### config.mk
export PLATFORM = ihp-sg13g2
export DESIGN_NAME = osc_freq_meter
export DESIGN_NICKNAME = d
export VERILOG_FILES = /design/src/rtl/osc_freq_meter.sv
export SDC_FILE = /design/constraint.sdc
export NUM_CORES = 1
export LEC_CHECK = 0
export ABC_CLOCK_PERIOD_IN_PS = 1300
export BUFFER_PORTS_ARGS = -buffer_cell sg13g2_buf_2
export CAP_MARGIN = 20
export CORE_ASPECT_RATIO = 0.9
export CORE_UTILIZATION = 45
export CTS_BUF_LIST = sg13g2_buf_4 sg13g2_buf_8
export CTS_CLUSTER_DIAMETER = 50
export CTS_CLUSTER_SIZE = 5
export DETAILED_ROUTE_END_ITERATION = 8
export GPL_TIMING_DRIVEN = 0
export PLACE_DENSITY_LB_ADDON = 0.1
export SYNTH_ARGS = -nofsm -noshare
export SYNTH_HDL_FRONTEND = slang
export SYNTH_SLANG_ARGS = --single-unit
### constraint.sdc
create_clock -name clk -period 1.3 [get_ports clk]
set_input_delay 0.065 -clock clk [delete_from_list [all_inputs] [get_ports clk]]
set_output_delay 0.065 -clock clk [all_outputs]
set_load 0.02 [all_outputs]
### src/rtl/osc_freq_meter.sv
// Gated frequency meter: counts synchronized rising edges of an asynchronous
// oscillator over a fixed window of GATE_CYCLES clocks and latches the result.
module osc_freq_meter #(
    parameter int GATE_CYCLES = 10000,
    parameter int CNT_W       = 16,
    parameter int SYNC_STAGES = 2
) (
    input  logic             clk,
    input  logic             rst,
    input  logic             osc_in,
    input  logic             enable,
    input  logic             start,
    input  logic             byte_sel,
    output logic [CNT_W-1:0] meas,
    output logic             meas_valid,
    output logic             ovf,
    output logic             busy,
    output logic [7:0]       dout
);

    localparam int TW = $clog2(GATE_CYCLES);
    localparam logic [TW-1:0] TIMER_LOAD = TW'(GATE_CYCLES - 1);

    typedef enum logic {
        S_IDLE,
        S_GATE
    } state_t;

    state_t                 r_state;
    logic [SYNC_STAGES-1:0] r_sync;
    logic                   r_sync_d;
    logic [CNT_W-1:0]       r_edge_cnt;
    logic [TW-1:0]          r_timer;
    logic                   r_sat_flag;
    logic [CNT_W-1:0]       r_meas;
    logic                   r_ovf;
    logic                   r_meas_valid;
    logic                   r_busy;

    logic                   w_edge;
    logic                   w_sat_now;
    logic [CNT_W-1:0]       w_cnt_next;
    logic [7:0]             w_dout;

    // Returns {saturated, next_count}; the count sticks at all-ones.
    function automatic logic [CNT_W:0] sat_inc(input logic [CNT_W-1:0] cnt,
                                               input logic             inc);
        logic sat;
        sat = inc & (&cnt);
        if (sat)
            return {1'b1, cnt};
        else
            return {1'b0, cnt + CNT_W'(inc)};
    endfunction

    // Synchronizer front end, running in every state
    always_ff @(posedge clk) begin
        if (rst) begin
            r_sync   <= '0;
            r_sync_d <= 1'b0;
        end else begin
            r_sync   <= {r_sync[SYNC_STAGES-2:0], osc_in};
            r_sync_d <= r_sync[SYNC_STAGES-1];
        end
    end

    assign w_edge                  = r_sync[SYNC_STAGES-1] & ~r_sync_d;
    assign {w_sat_now, w_cnt_next} = sat_inc(r_edge_cnt, w_edge);

    // Window FSM; the closing cycle's edge is folded into the reported count
    always_ff @(posedge clk) begin
        if (rst) begin
            r_state      <= S_IDLE;
            r_edge_cnt   <= '0;
            r_timer      <= '0;
            r_sat_flag   <= 1'b0;
            r_meas       <= '0;
            r_ovf        <= 1'b0;
            r_meas_valid <= 1'b0;
            r_busy       <= 1'b0;
        end else begin
            r_meas_valid <= 1'b0;
            case (r_state)
                S_IDLE: begin
                    if (enable | start) begin
                        r_state    <= S_GATE;
                        r_busy     <= 1'b1;
                        r_edge_cnt <= '0;
                        r_timer    <= TIMER_LOAD;
                        r_sat_flag <= 1'b0;
                    end
                end
                S_GATE: begin
                    if (r_timer != '0) begin
                        r_edge_cnt <= w_cnt_next;
                        r_sat_flag <= r_sat_flag | w_sat_now;
                        r_timer    <= r_timer - TW'(1);
                    end else begin
                        r_meas       <= w_cnt_next;
                        r_ovf        <= r_sat_flag | w_sat_now;
                        r_meas_valid <= 1'b1;
                        r_edge_cnt   <= '0;
                        r_timer      <= TIMER_LOAD;
                        r_sat_flag   <= 1'b0;
                        if (!enable) begin
                            r_state <= S_IDLE;
                            r_busy  <= 1'b0;
                        end
                    end
                end
                default: begin
                    r_state <= S_IDLE;
                    r_busy  <= 1'b0;
                end
            endcase
        end
    end

    always_comb begin
        w_dout = r_meas[7:0];
        if (byte_sel)
            w_dout = 8'(r_meas >> 8);
    end

    assign meas       = r_meas;
    assign meas_valid = r_meas_valid;
    assign ovf        = r_ovf;
    assign busy       = r_busy;
    assign dout       = w_dout;

endmodule

Word level (Yosys, flattened, before mapping)

Index checks and enable logic that the tools add are counted.

Input port bits: 6
Flip-flop bits (word level): 54
Logic and storage cells: 47

Add/subtract/negate cells: 2
Reduce and logical (&&, ||, !) cells: 5
Bitwise operators: 7
Eq/ne operators: 3
Multiplexer cells: 20

Operators with widths:

| kind                                                                  | count |
|---|---|
| 16-bit two-way mux                                                    | 2 |
| 16-bit case mux with 2 select lines                                   | 1 |
| 14-bit two-way mux                                                    | 2 |
| 14-bit case mux with 2 select lines                                   | 1 |
| 17-bit two-way mux                                                    | 1 |
| 16-bit by 1-bit adder with 16-bit output                              | 1 |
| 16-bit AND reduction                                                  | 1 |
| 14-bit nonzero test                                                   | 1 |
| 14-bit by 1-bit subtractor with 14-bit output (second input constant) | 1 |
| 1-bit two-way mux                                                     | 9 |
| 8-bit two-way mux                                                     | 1 |
| 2-bit inequality test (second input constant)                         | 3 |
| 1-bit case mux with 2 select lines                                    | 3 |
| 1-bit NOT                                                             | 3 |
| 3-bit AND reduction                                                   | 1 |
| 1-bit AND                                                             | 2 |
| 1-bit bitwise OR                                                      | 2 |
| 2-bit AND reduction                                                   | 1 |
| 2-bit OR reduction                                                    | 1 |

Logic depth before layout (Yosys ltp)

Gate-level depths: netlist of run 1.

Depth after elaboration: 7
Mapped depth: 7
Mapped depth without buffers: 5

Worst setup path after synthesis of run 1

No wires, ideal clock.

Kind: reg-to-reg
Start: reg r_edge_cnt[0]
End: reg r_meas[7], in the netlist meas[7]
Buffers on the path: 2
Setup slack: 0.105 ns
Cell stages (with the launch flop): 8
Arrival: 1.057 ns
Path through: dfrbpq_1 -> nand3b_1 -> buf_4 -> or3_1 -> nor4_2 -> buf_2 -> nor2_1 -> a221oi_1

Longest elaborated chain between the ends: 3

Ends and longest elaborated chain:

| what                                                                             | line | text |
|---|---|---|
| from (decl)                                                                      | 32   | `logic [CNT_W-1:0] r_edge_cnt;` |
| from (signal assigned)                                                           | 95   | `r_edge_cnt <= w_cnt_next;` |
| branches (longest 2 deep; another with 16-bit by 1-bit adder with 16-bit output) | --   |  |
| 17-bit two-way mux (*)                                                           | 50   | `if (sat)` |
| to (signal assigned)                                                             | 99   | `r_meas <= w_cnt_next;` |
| to (decl)                                                                        | 35   | `logic [CNT_W-1:0] r_meas;` |

Every way passes the cells marked *.
A chain may end at the register's enable or synchronous reset.

Final worst setup path of run 1

Start: reg r_timer[0]
End: reg r_busy, in the netlist busy

Longest elaborated chain between the ends: 3

Ends and longest elaborated chain:

| what                                   | line | text |
|---|---|---|
| from (decl)                            | 33   | `logic [TW-1:0] r_timer;` |
| from (signal assigned)                 | 97   | `r_timer <= r_timer - TW'(1);` |
| 14-bit nonzero test                    | 94   | `if (r_timer != '0) begin` |
| 2-bit inequality test (no source line) | --   |  |
| 3-bit AND reduction (no source line)   | --   |  |
| to (signal assigned)                   | 87   | `r_busy <= 1'b1;` |
| to (signal assigned)                   | 107  | `r_busy <= 1'b0;` |
| to (signal assigned)                   | 113  | `r_busy <= 1'b0;` |
| to (decl)                              | 38   | `logic r_busy;` |

No other way between the ends.

==> metrics.md, run 1 <==
| Metric | Value |
|---|---|
| Outcome | `finished, violations left` |
| Failing checks | `setup timing` |
| Num tapcells | `0` |
| Clock Path Buffers | `2` |
| R2R depth | `10` |
| Routed wire per std cell | `25.1 microns` |
| Top post-synthesis cells by area | `dfrbpq_1, o21ai_1, a21oi_1, nor2_1, nor3_1` |
| Peak Freq | `747 MHz` |
| Fin. Hold Viols | `0` |
| Crit path launch | `r_timer[0]` |
| Max-slew violations | `0` |
| Hold Crit Class | `input port to flip-flop` |
| CTS tree | `done` |
| Cell family with most CP delay | `simple AND/OR/NAND/NOR gates` |
| CP Capture Type | `flip-flop` |
| Metal4 usage in global routing | `0.468%` |
| Slew HR | `88.6%` |
| Mapped Cells | `346` |
| R2r startpoint | `r_timer[0]` |
| Starting DRC count in detailed routing | `205` |
| Worst path cell trace | `buf_8, nor4_2, and2_2, nand3_1, buf_2, buf_8, buf_1, buf_8, nor2_2, nor3_2` |
| Mapped Area | `5450 sq um` |
| Final Util | `62.5%` |
| Max-capacitance violation count | `0` |
| Dpl cell area | `between 6000 and 7000 sq um` |
| Crit path buf inv count | `5` |
| FP Rows | `27` |
| Final design instance area without fill | `7380 sq um` |
| CP Max Fanout | `6` |
| Cts bufs inserted | `9` |
| Vias in the first global route | `2,955` |
| H-Tree Depth | `3` |
| Worst setup endpoint | `busy` |
| Area growth, synth to finish | `35.4%` |
| Crit-path most repeated cell | `buf_8` |
| CTS Root Cell | `buf_4` |
| DR DRC count | `0` |
| Number of fill cells in the layout | `about 630` |
| Gr busiest metal | `Metal2` |
| Pins over their fanout limit | `0` |
| Clk network pwr share | `a little under a fifth` |
| Antenna cells | `0` |
| Metal3 Resource Use GR | `13.2%` |
| Count leader, synth | `dfrbpq_1` |
| Worst Setup Start Kind | `flip-flop` |
| Avg Cell Area, Syn | `approximately 16 sq um` |
| Critical R2R Capture | `busy` |
| DR vias/cell | `between 6 and 7` |
| Placed cell count | `451` |
| R2r setup slk | `-0.04 ns` |
| Initial antenna violation count | `0` |
| Data arrival, critical path | `around 1.5 ns` |
| Sw Ratio | `18.2%` |
| YS warnings | `1` |
| Input/output buffers | `31` |
| Grt Metal2 use | `19.2%` |
| Synth top area share | `48.6%` |
| Post-route antenna net violation count | `0` |
| Worst-path clk slew | `0.06 ns` |
| Detail Placement HPWL | `9240 microns` |
| Final setup viols | `10` |
| Synth cell types | `35` |
| Global-route wire length before repair | `19,200 microns` |
| Gr usage total | `8.07%` |
| Share of layout cells above drive strength 1 | `23.9%` |
| DR pass1 iterations | `4` |
| Multi-input gate area | `2700 sq um` |
| Worst path depth | `10` |
| Final WL | `around 13,000 microns` |
| Via count | `3,178` |
| Crit share post-route | `103%` |
| Setup TNS | `-0.148 ns` |
| P per Cell Area | `450 nW/um^2` |
| Kind of critical path | `flip-flop to flip-flop` |
| Final net count | `~530` |
| Synth Register Bits | `54` |
| Clock net sink count | `54` |
| Non-Filler Instances | `roughly 520` |
| Clock latency on the worst-skew pair | `about 0.25 ns` |
| Worst slew pin tran | `around 0.29 ns` |
| Main synth FF type | `dfrbpq_1` |
| Worst VDD drop | `14.4 mV` |
| Slowest CP cell | `dfrbpq_2` |
| Register Area | `approximately 2700 sq um` |
| CORE AREA | `11,800 sq um` |
| Pleak | `315 nW` |
| Die Area | `21,000 sq um` |
| Starting Density | `46.2%` |
| RSZ-0062 raised after global routing | `yes` |
| # IOs | `33` |
| CP peak stage delay | `0.20 ns` |
| Die height | `139 microns` |
| Setup WS post-layout | `-0.0386 ns` |
| Seq/Total Area, Yosys | `48.6%` |
| Chip width | `151 microns` |
| Critical path required time | `~1.4 ns` |
| Psw | `0.000604 W` |
| Final Critical Period | `between 1 and 1.5 ns` |
| Setup Skew | `0.0113 ns` |
| Sequential Power Share | `70.1%` |
| Global route total overflow | `0` |
| Largest net degree at the start of global routing | `9` |
| Largest area contributor in the netlist | `dfrbpq_1` |
| Synth top cells by count | `dfrbpq_1, o21ai_1, nor2_1` |
| Pint | `0.00271 W` |
| Placer Congestion | `approximately 0.46` |
| Combinational share of power | `approximately 11%` |
## sequential cells by signal, indices dropped and copies added (netlist names)
name,flops
busy,1
meas,16
meas_valid,1
ovf,1
r_edge_cnt,16
r_sat_flag,1
r_state,1
r_sync,2
r_sync_d,1
r_timer,14
## routing by layer
layer,wire length (microns),up-vias,share of wire [%]
Metal2,6450,1451,49
Metal1,-,1592,-
Metal4,791,2,6.0
Metal5,1,-,0.0076
Metal3,5900,133,45
## worst min path at each step
stage | slack, ns | to | cells past startpoint | from
after floorplan | 0.16 | r_sync[0] | 1 | osc_in
after global placement | 0.22 | r_sync[0] | 2 | osc_in
after detailed placement | 0.22 | r_sync[0] | 2 | osc_in
after CTS | 0.07 | r_state | 3 | enable
after global routing | 0.02 | r_state | 3 | enable
final | 0.04 | r_state | 3 | enable
## power by group through the flow
stage,clock network (W),registers (W),logic (W)
6_report,0.000632,0.00233,0.000359
5_1_grt,0.000712,0.00233,0.000393
4_1_cts,0.000643,0.00232,0.000290
3_5_place_dp,0,0.00235,0.000262
3_3_place_gp,0,0.00235,0.000243
2_1_floorplan,0,0.00235,0.000173
## layout by cell type (no fill, tap or decap), types with 5 or more instances in the layout
cell type / Yosys / final
nand2_1: 17 / 15
nand3_1: 7 / 7
nor3_1: 28 / 21
buf_1: 12 / 62
a21o_1: 5 / 5
a22oi_1: 6 / 6
a221oi_1: 11 / 11
buf_8: 1 / 13
nand4_1: 10 / 10
buf_2: 5 / 50
mux2_1: 7 / 7
dfrbpq_2: 0 / 6
a21oi_1: 31 / 22
nor2_1: 36 / 30
and2_1: 7 / 6
nor3_2: 2 / 9
nor2_2: 0 / 6
nand2b_1: 6 / 6
a21oi_2: 1 / 10
inv_1: 21 / 23
dfrbpq_1: 54 / 48
tiehi: 1 / 54
o21ai_1: 39 / 39
buf_4: 1 / 13
nor4_2: 2 / 7
## area by class of cell
cell class | count | share of cell area, %
Buffer | 18 | 2.43
Multi-Input combinational cell | 251 | 36.6
Sequential cell | 54 | 36.0
Clock inverter | 2 | 0.148
Inverter | 21 | 1.55
Tie cell | 54 | 5.31
Timing Repair Buffer | 114 | 16.2
Clock buffer | 9 | 1.77
## worst register-to-register path, delay by kind of cell, from the launching register on
family	cells	stage delay, ns
buffers and inverters	5	0.45
flip-flops	1	0.20
AND/OR/NAND/NOR	5	0.58
## timing repair
action | 4_1_cts | 5_1_grt
gates resized for setup | 34 | 58
setup buffers | 32 | 33
endpoints found under the hold margin | 1 | 0
pin swaps | 15 | 34
hold buffers | 1 | 0
setup endpoints to repair | 45 | 41
cloned | 0 | 0
## through the flow
stage | worst slack (ns) | hold slack [ns] | total power [W]
global placement | -0.330 | 0.223 | 0.00260
detailed placement | -0.514 | 0.223 | 0.00262
CTS | 0.00387 | 0.0672 | 0.00326
finish | -0.0386 | 0.0419 | 0.00332
floorplan | 0.105 | 0.155 | 0.00253
global route | -0.110 | 0.0246 | 0.00343
## kinds of logic after synthesis
| kind of cell | synth area share, % |
|---|---|
| xor gates and xnor gates | 1.07 |
| muxes | 2.33 |
| and+or+nand+nor | 25.5 |
| DFF | 48.6 |
| AOI/OAI and AO/OA | 17.2 |
| buffers and inverters | 5.23 |
| other | 0.133 |
(Power assumes the default switching activity.)
==> run 2, diff against run 1 <==
--- a/config.mk
+++ b/config.mk
@@ -16,6 +16,7 @@
 export DETAILED_ROUTE_END_ITERATION = 8
 export GPL_TIMING_DRIVEN = 0
 export PLACE_DENSITY_LB_ADDON = 0.1
+export REMOVE_ABC_BUFFERS = 1
 export SYNTH_ARGS = -nofsm -noshare
 export SYNTH_HDL_FRONTEND = slang
 export SYNTH_SLANG_ARGS = --single-unit
==> run 2 against run 1 <==
  * The flow still finishes with violations (setup timing)
  * Setup slack better by 0.027 ns
  * Die area unchanged
  * Clock-buffer cell count is the same
  * Utilization is 3.8 points lower
  * Largest power group unchanged
  * Critical path depth down 2
==> metrics.md, run 2 (synthesis results as in run 1) <==
| Metric | Value |
|---|---|
| Via count | `a little under 3,000` |
| # IOs | `33` |
| Worst slew pin tran | `0.238 ns` |
| CP Max Fanout | `4` |
| Clock Path Buffers | `2` |
| Peak Freq | `762 MHz` |
| Starting DRC count in detailed routing | `150` |
| Crit share post-route | `101%` |
| Die height | `139 microns` |
| Num tapcells | `0` |
| Starting Density | `46.2%` |
| P per Cell Area | `470 nW/um^2` |
| DR DRC count | `0` |
| Fin. Hold Viols | `0` |
| Die Area | `21,000 sq um` |
| Final Util | `58.7%` |
| Detail Placement HPWL | `8710 microns` |
| DR pass1 iterations | `4` |
| Area growth, synth to finish | `27.2%` |
| Global-route wire length before repair | `18,800 microns` |
| Critical path required time | `1.40 ns` |
| Max-slew violations | `0` |
| Cell family with most CP delay | `simple AND/OR/NAND/NOR gates` |
| Final Critical Period | `around 1.3 ns` |
| Post-route antenna net violation count | `0` |
| Setup TNS | `-0.0120 ns` |
| Placer Congestion | `0.475` |
| Final total power | `between 0.003 and 0.004 W` |
| Commonest non-fill, non-tap cell in the layout | `tiehi` |
| RSZ-0062 raised after global routing | `yes` |
| FP Rows | `27` |
| Worst path cell trace | `nand3b_1, buf_2, buf_1, nor3_2, buf_2, nand4_1, xnor2_1, a221oi_1` |
| DR vias/cell | `5.95` |
| Largest net degree at the start of global routing | `9` |
| Setup Skew | `around 0.01 ns` |
| CORE AREA | `11,800 sq um` |
| CP Capture Type | `flip-flop` |
| Worst VDD drop | `5.76 mV` |
| Max-capacitance violation count | `0` |
| CTS tree | `done` |
| Routed wire per std cell | `approximately 24 microns` |
| Worst Setup Start Kind | `flip-flop` |
| Crit path buf inv count | `3` |
| Outcome | `finished, violations left` |
| Worst-path clk slew | `approximately 0.05 ns` |
| Hold Crit Class | `input port to flip-flop` |
| Slew HR | `90.5%` |
| Initial antenna violation count | `0` |
| H-Tree Depth | `3` |
| Final hold slack | `0.0762 ns` |
| Most frequent cells in the layout | `tiehi, buf_2, dfrbpq_1` |
| Pins over their fanout limit | `0` |
| Clock latency on the worst-skew pair | `0.25 ns` |
| Dpl cell area | `slightly above 6000 sq um` |
| Clock net sink count | `54` |
| Pleak | `~340 nW` |
| Final net count | `499` |
| Chip width | `151 microns` |
| Slowest CP cell | `dfrbpq_1` |
| CTS Root Cell | `buf_4` |
| Vias in the first global route | `roughly 2,900` |
| CP peak stage delay | `around 0.19 ns` |
| Kind of critical path | `flip-flop to flip-flop` |
| Final WL | `12,000 microns` |
| Global route total overflow | `0` |
| Final design instance area without fill | `roughly 6900 sq um` |
| Final setup viols | `1` |
| Setup WS post-layout | `-0.0120 ns` |
| Crit-path most repeated cell | `buf_2` |
| Cts bufs inserted | `9` |
| Share of layout cells above drive strength 1 | `a little over a fifth` |
| Input/output buffers | `32` |
| Data arrival, critical path | `1.41 ns` |
| Failing checks | `setup timing` |
| Antenna cells | `0` |
| Gr usage total | `around 8.0%` |
## run 2: changes by cell type in the layout (fill, tap and decap cells not counted), moves of 3 or more
cell	delta
buf_1	-20
dfrbpq_1	-4
a21oi_1	+8
nor3_2	-3
nor3_1	+3
a21oi_2	-8
buf_2	-5
buf_8	-5
dfrbpq_2	+4
## run 2: what timing repair did
item,4_1_cts,5_1_grt
cloned,0,0
setup buffers,21,17
endpoints found under the hold margin,1,0
hold buffers,1,0
resized for setup,34,33
endpoints found under the setup margin,45,37
pin swaps,11,23
## run 2: worst paths after layout
path	start	endpoint	slack, ns	cells after the start
setup / recovery	r_sync_d	meas[12]	-0.01	8
hold / removal	enable	r_state	0.08	3
setup reg to reg	r_sync_d	meas[12]	-0.01	8
hold reg to reg	r_sync[0]	r_sync[1]	0.27	1
## run 2: final cells by class
cell class,count,area (sq um)
multi-input cells,251,2610
repair buffers,102,1010
flip-flops and latches,54,2660
tie cells,54,392
clock inverters,2,10.9
fillers,653,4880
clock buffers,9,131
inverters,21,116
## run 2: through the flow
step | std cells | worst slack [ns]
after detailed placement | 444 | -0.320
final | 493 | -0.0120
after floorplan | 380 | -0.190
after CTS | 477 | 0.000924
after global placement | 412 | -0.816
after global routing | 493 | -0.0551
## run 2: layer usage
metal | part of all wire, % | vias to the layer above | wire (microns) | global-route usage, %
Metal5 | 0 | - | 0 | 0
Metal4 | 3.6 | 0 | 428 | 0
Metal3 | 45 | 74 | 5410 | 13.4
Metal2 | 52 | 1333 | 6200 | 18.9
Metal1 | - | 1528 | - | -
## run 2: worst min-delay path, delay by kind of cell
kind | cells | cell delay, ns
AND/OR/NAND/NOR | 2 | 0.15
buffers and inverters | 1 | 0.07
## run 2: where the power goes
group,switching [W],internal [W]
sequential,0.0000281,0.00230
combinational,0.000178,0.000120
clock,0.000370,0.000260
total,0.000576,0.00268
==> run 3, diff against run 2 <==
==> constraint.sdc (replaced) <==
create_clock -name clk -period 1.3 [get_ports clk]
set_input_delay 0.26 -clock clk [delete_from_list [all_inputs] [get_ports clk]]
set_output_delay 0.26 -clock clk [all_outputs]
set_load 0.02 [all_outputs]
==> run 3 against run 2 <==
  * The flow still finishes with violations (setup timing)
  * Cell area fell by 0.24%
  * Sequential cell count did not move
  * Hold slack better by 0.090 ns
  * Largest power group unchanged
  * Sequential power about the same
  * Critical endpoint unchanged
  * Final cell count is 0.20% lower
==> metrics.md, run 3 (synthesis results as in run 1) <==
| Metric | Value |
|---|---|
| Final WL | `12,100 microns` |
| Commonest non-fill, non-tap cell in the layout | `tiehi` |
| Hold Crit Class | `input port to flip-flop` |
| Setup Skew | `0.00865 ns` |
| Post-route antenna net violation count | `0` |
| DR pass1 iterations | `4` |
| Data arrival, critical path | `1.41 ns` |
| Setup WS post-layout | `-0.00397 ns` |
| Sequential Power Share | `71.5%` |
| Final Critical Period | `1.30 ns` |
| RSZ-0062 raised after global routing | `yes` |
| Via count | `about 3,000` |
| Global-route wire length before repair | `18,800 microns` |
| Sw Ratio | `17.7%` |
| Die Area | `21,000 sq um` |
| Input/output buffers | `32` |
| Fin. Hold Viols | `0` |
| Clock Path Buffers | `2` |
| CP Capture Type | `flip-flop` |
| CP Max Fanout | `4` |
| Placer Congestion | `0.475` |
| Final design instance area without fill | `approximately 6900 sq um` |
| Final hold slack | `0.166 ns` |
| Critical path required time | `1.40 ns` |
| Starting DRC count in detailed routing | `between 100 and 150` |
| DR vias/cell | `5.96` |
| Clk network pwr share | `19.4%` |
| Slew HR | `90.5%` |
| Routed wire per std cell | `24.5 microns` |
| Final net count | `about 500` |
| H-Tree Depth | `3` |
| Psw | `0.000575 W` |
| Gr usage total | `approximately 8%` |
| Final Util | `58.6%` |
| Worst-path clk slew | `0.05 ns` |
| P per Cell Area | `approximately 470 nW/um^2` |
| Max-slew violations | `0` |
| Global route total overflow | `0` |
| CTS Root Cell | `buf_4` |
| Multi-input gate area | `2610 sq um` |
| Share of layout cells above drive strength 1 | `21.3%` |
| Dpl cell area | `6190 sq um` |
| Worst slew pin tran | `0.238 ns` |
| Kind of critical path | `flip-flop to flip-flop` |
| Detail Placement HPWL | `8710 microns` |
| FP Rows | `27` |
| Cts bufs inserted | `9` |
| Pre-CTS WS | `-0.320 ns` |
| Crit share post-route | `100%` |
| Clock latency on the worst-skew pair | `0.25 ns` |
| Register Area | `2660 sq um` |
| Max-capacitance violation count | `0` |
| CTS tree | `done` |
| Number of fill cells in the layout | `655` |
| Pleak | `approximately 340 nW` |
| Vias in the first global route | `2,928` |
| Final setup viols | `1` |
| Chip width | `151 microns` |
| Antenna cells | `0` |
| Initial antenna violation count | `0` |
| CORE AREA | `~12,000 sq um` |
| Starting Density | `46.2%` |
| Worst VDD drop | `5.76 mV` |
| Largest net degree at the start of global routing | `9` |
| Pins over their fanout limit | `0` |
| DR DRC count | `0` |
| Clock net sink count | `54` |
| Outcome | `finished, violations left` |
| Peak Freq | `767 MHz` |
| Die height | `139 microns` |
| Area growth, synth to finish | `26.9%` |
| Num tapcells | `0` |
| Failing checks | `setup timing` |
| Worst Setup Start Kind | `flip-flop` |
| Most frequent cells in the layout | `tiehi, buf_2, dfrbpq_1` |
| Pint | `0.00268 W` |
| # IOs | `33` |
| Combinational share of power | `9.1%` |
==> run 3: cell type report <==
type	instances	share of cell area [%]
inverters	21	1.68
tie cells	54	5.67
clock inverters	2	0.157
clock buffers	9	1.89
multi-input cells	251	37.8
flip-flops and latches	54	38.5
repair buffers	101	14.3
==> run 3: worst max-delay path, stage by stage, from the launching register on <==
cell	delay [ns]
dfrbpq_1	0.19
nand3b_1	0.12
buf_2	0.11
buf_1	0.08
nor3_2	0.12
buf_2	0.14
nand4_1	0.15
xnor2_1	0.13
a221oi_1	0.12
==> run 3: repair_timing <==
action / 4_1_cts / 5_1_grt
gates resized for setup: 34 / 33
endpoints found under the setup margin: 45 / 37
setup buffers: 21 / 17
hold buffers: 0 / 0
pin swaps: 11 / 23
==> run 3: per-layer routing <==
layer,track usage [%],vias to the layer above,wire (microns)
Metal2,18.9,1335,6250
Metal5,0,-,0
Metal1,-,1529,-
Metal4,0,0,414
Metal3,13.4,66,5390
==> run 3: power by group through the flow <==
stage | Clock, W | Sequential [W] | Combinational [W]
2_1_floorplan | 0 | 0.00236 | 0.000145
3_3_place_gp | 0 | 0.00236 | 0.000217
3_5_place_dp | 0 | 0.00235 | 0.000248
4_1_cts | 0.000642 | 0.00232 | 0.000267
5_1_grt | 0.000700 | 0.00233 | 0.000331
6_report | 0.000630 | 0.00233 | 0.000296
==> run 3: per-stage QoR <==
step | power [W] | cells | TNS (ns)
global placement | 0.00258 | 412 | -20.98
floorplan | 0.00250 | 380 | -2.50
CTS | 0.00323 | 476 | 0
global route | 0.00336 | 492 | -0.263
detailed placement | 0.00260 | 444 | -7.08
finish | 0.00325 | 492 | -0.00397
==> run 3: path summary, 6_finish.rpt <==
check	startpoint	to	slack, ns	cells after the start
max	r_sync_d	meas[12]	-0.004	8
min	osc_in	r_sync[0]	0.17	2
max reg2reg	r_sync_d	meas[12]	-0.004	8
min reg2reg	r_sync[0]	r_sync[1]	0.27	1
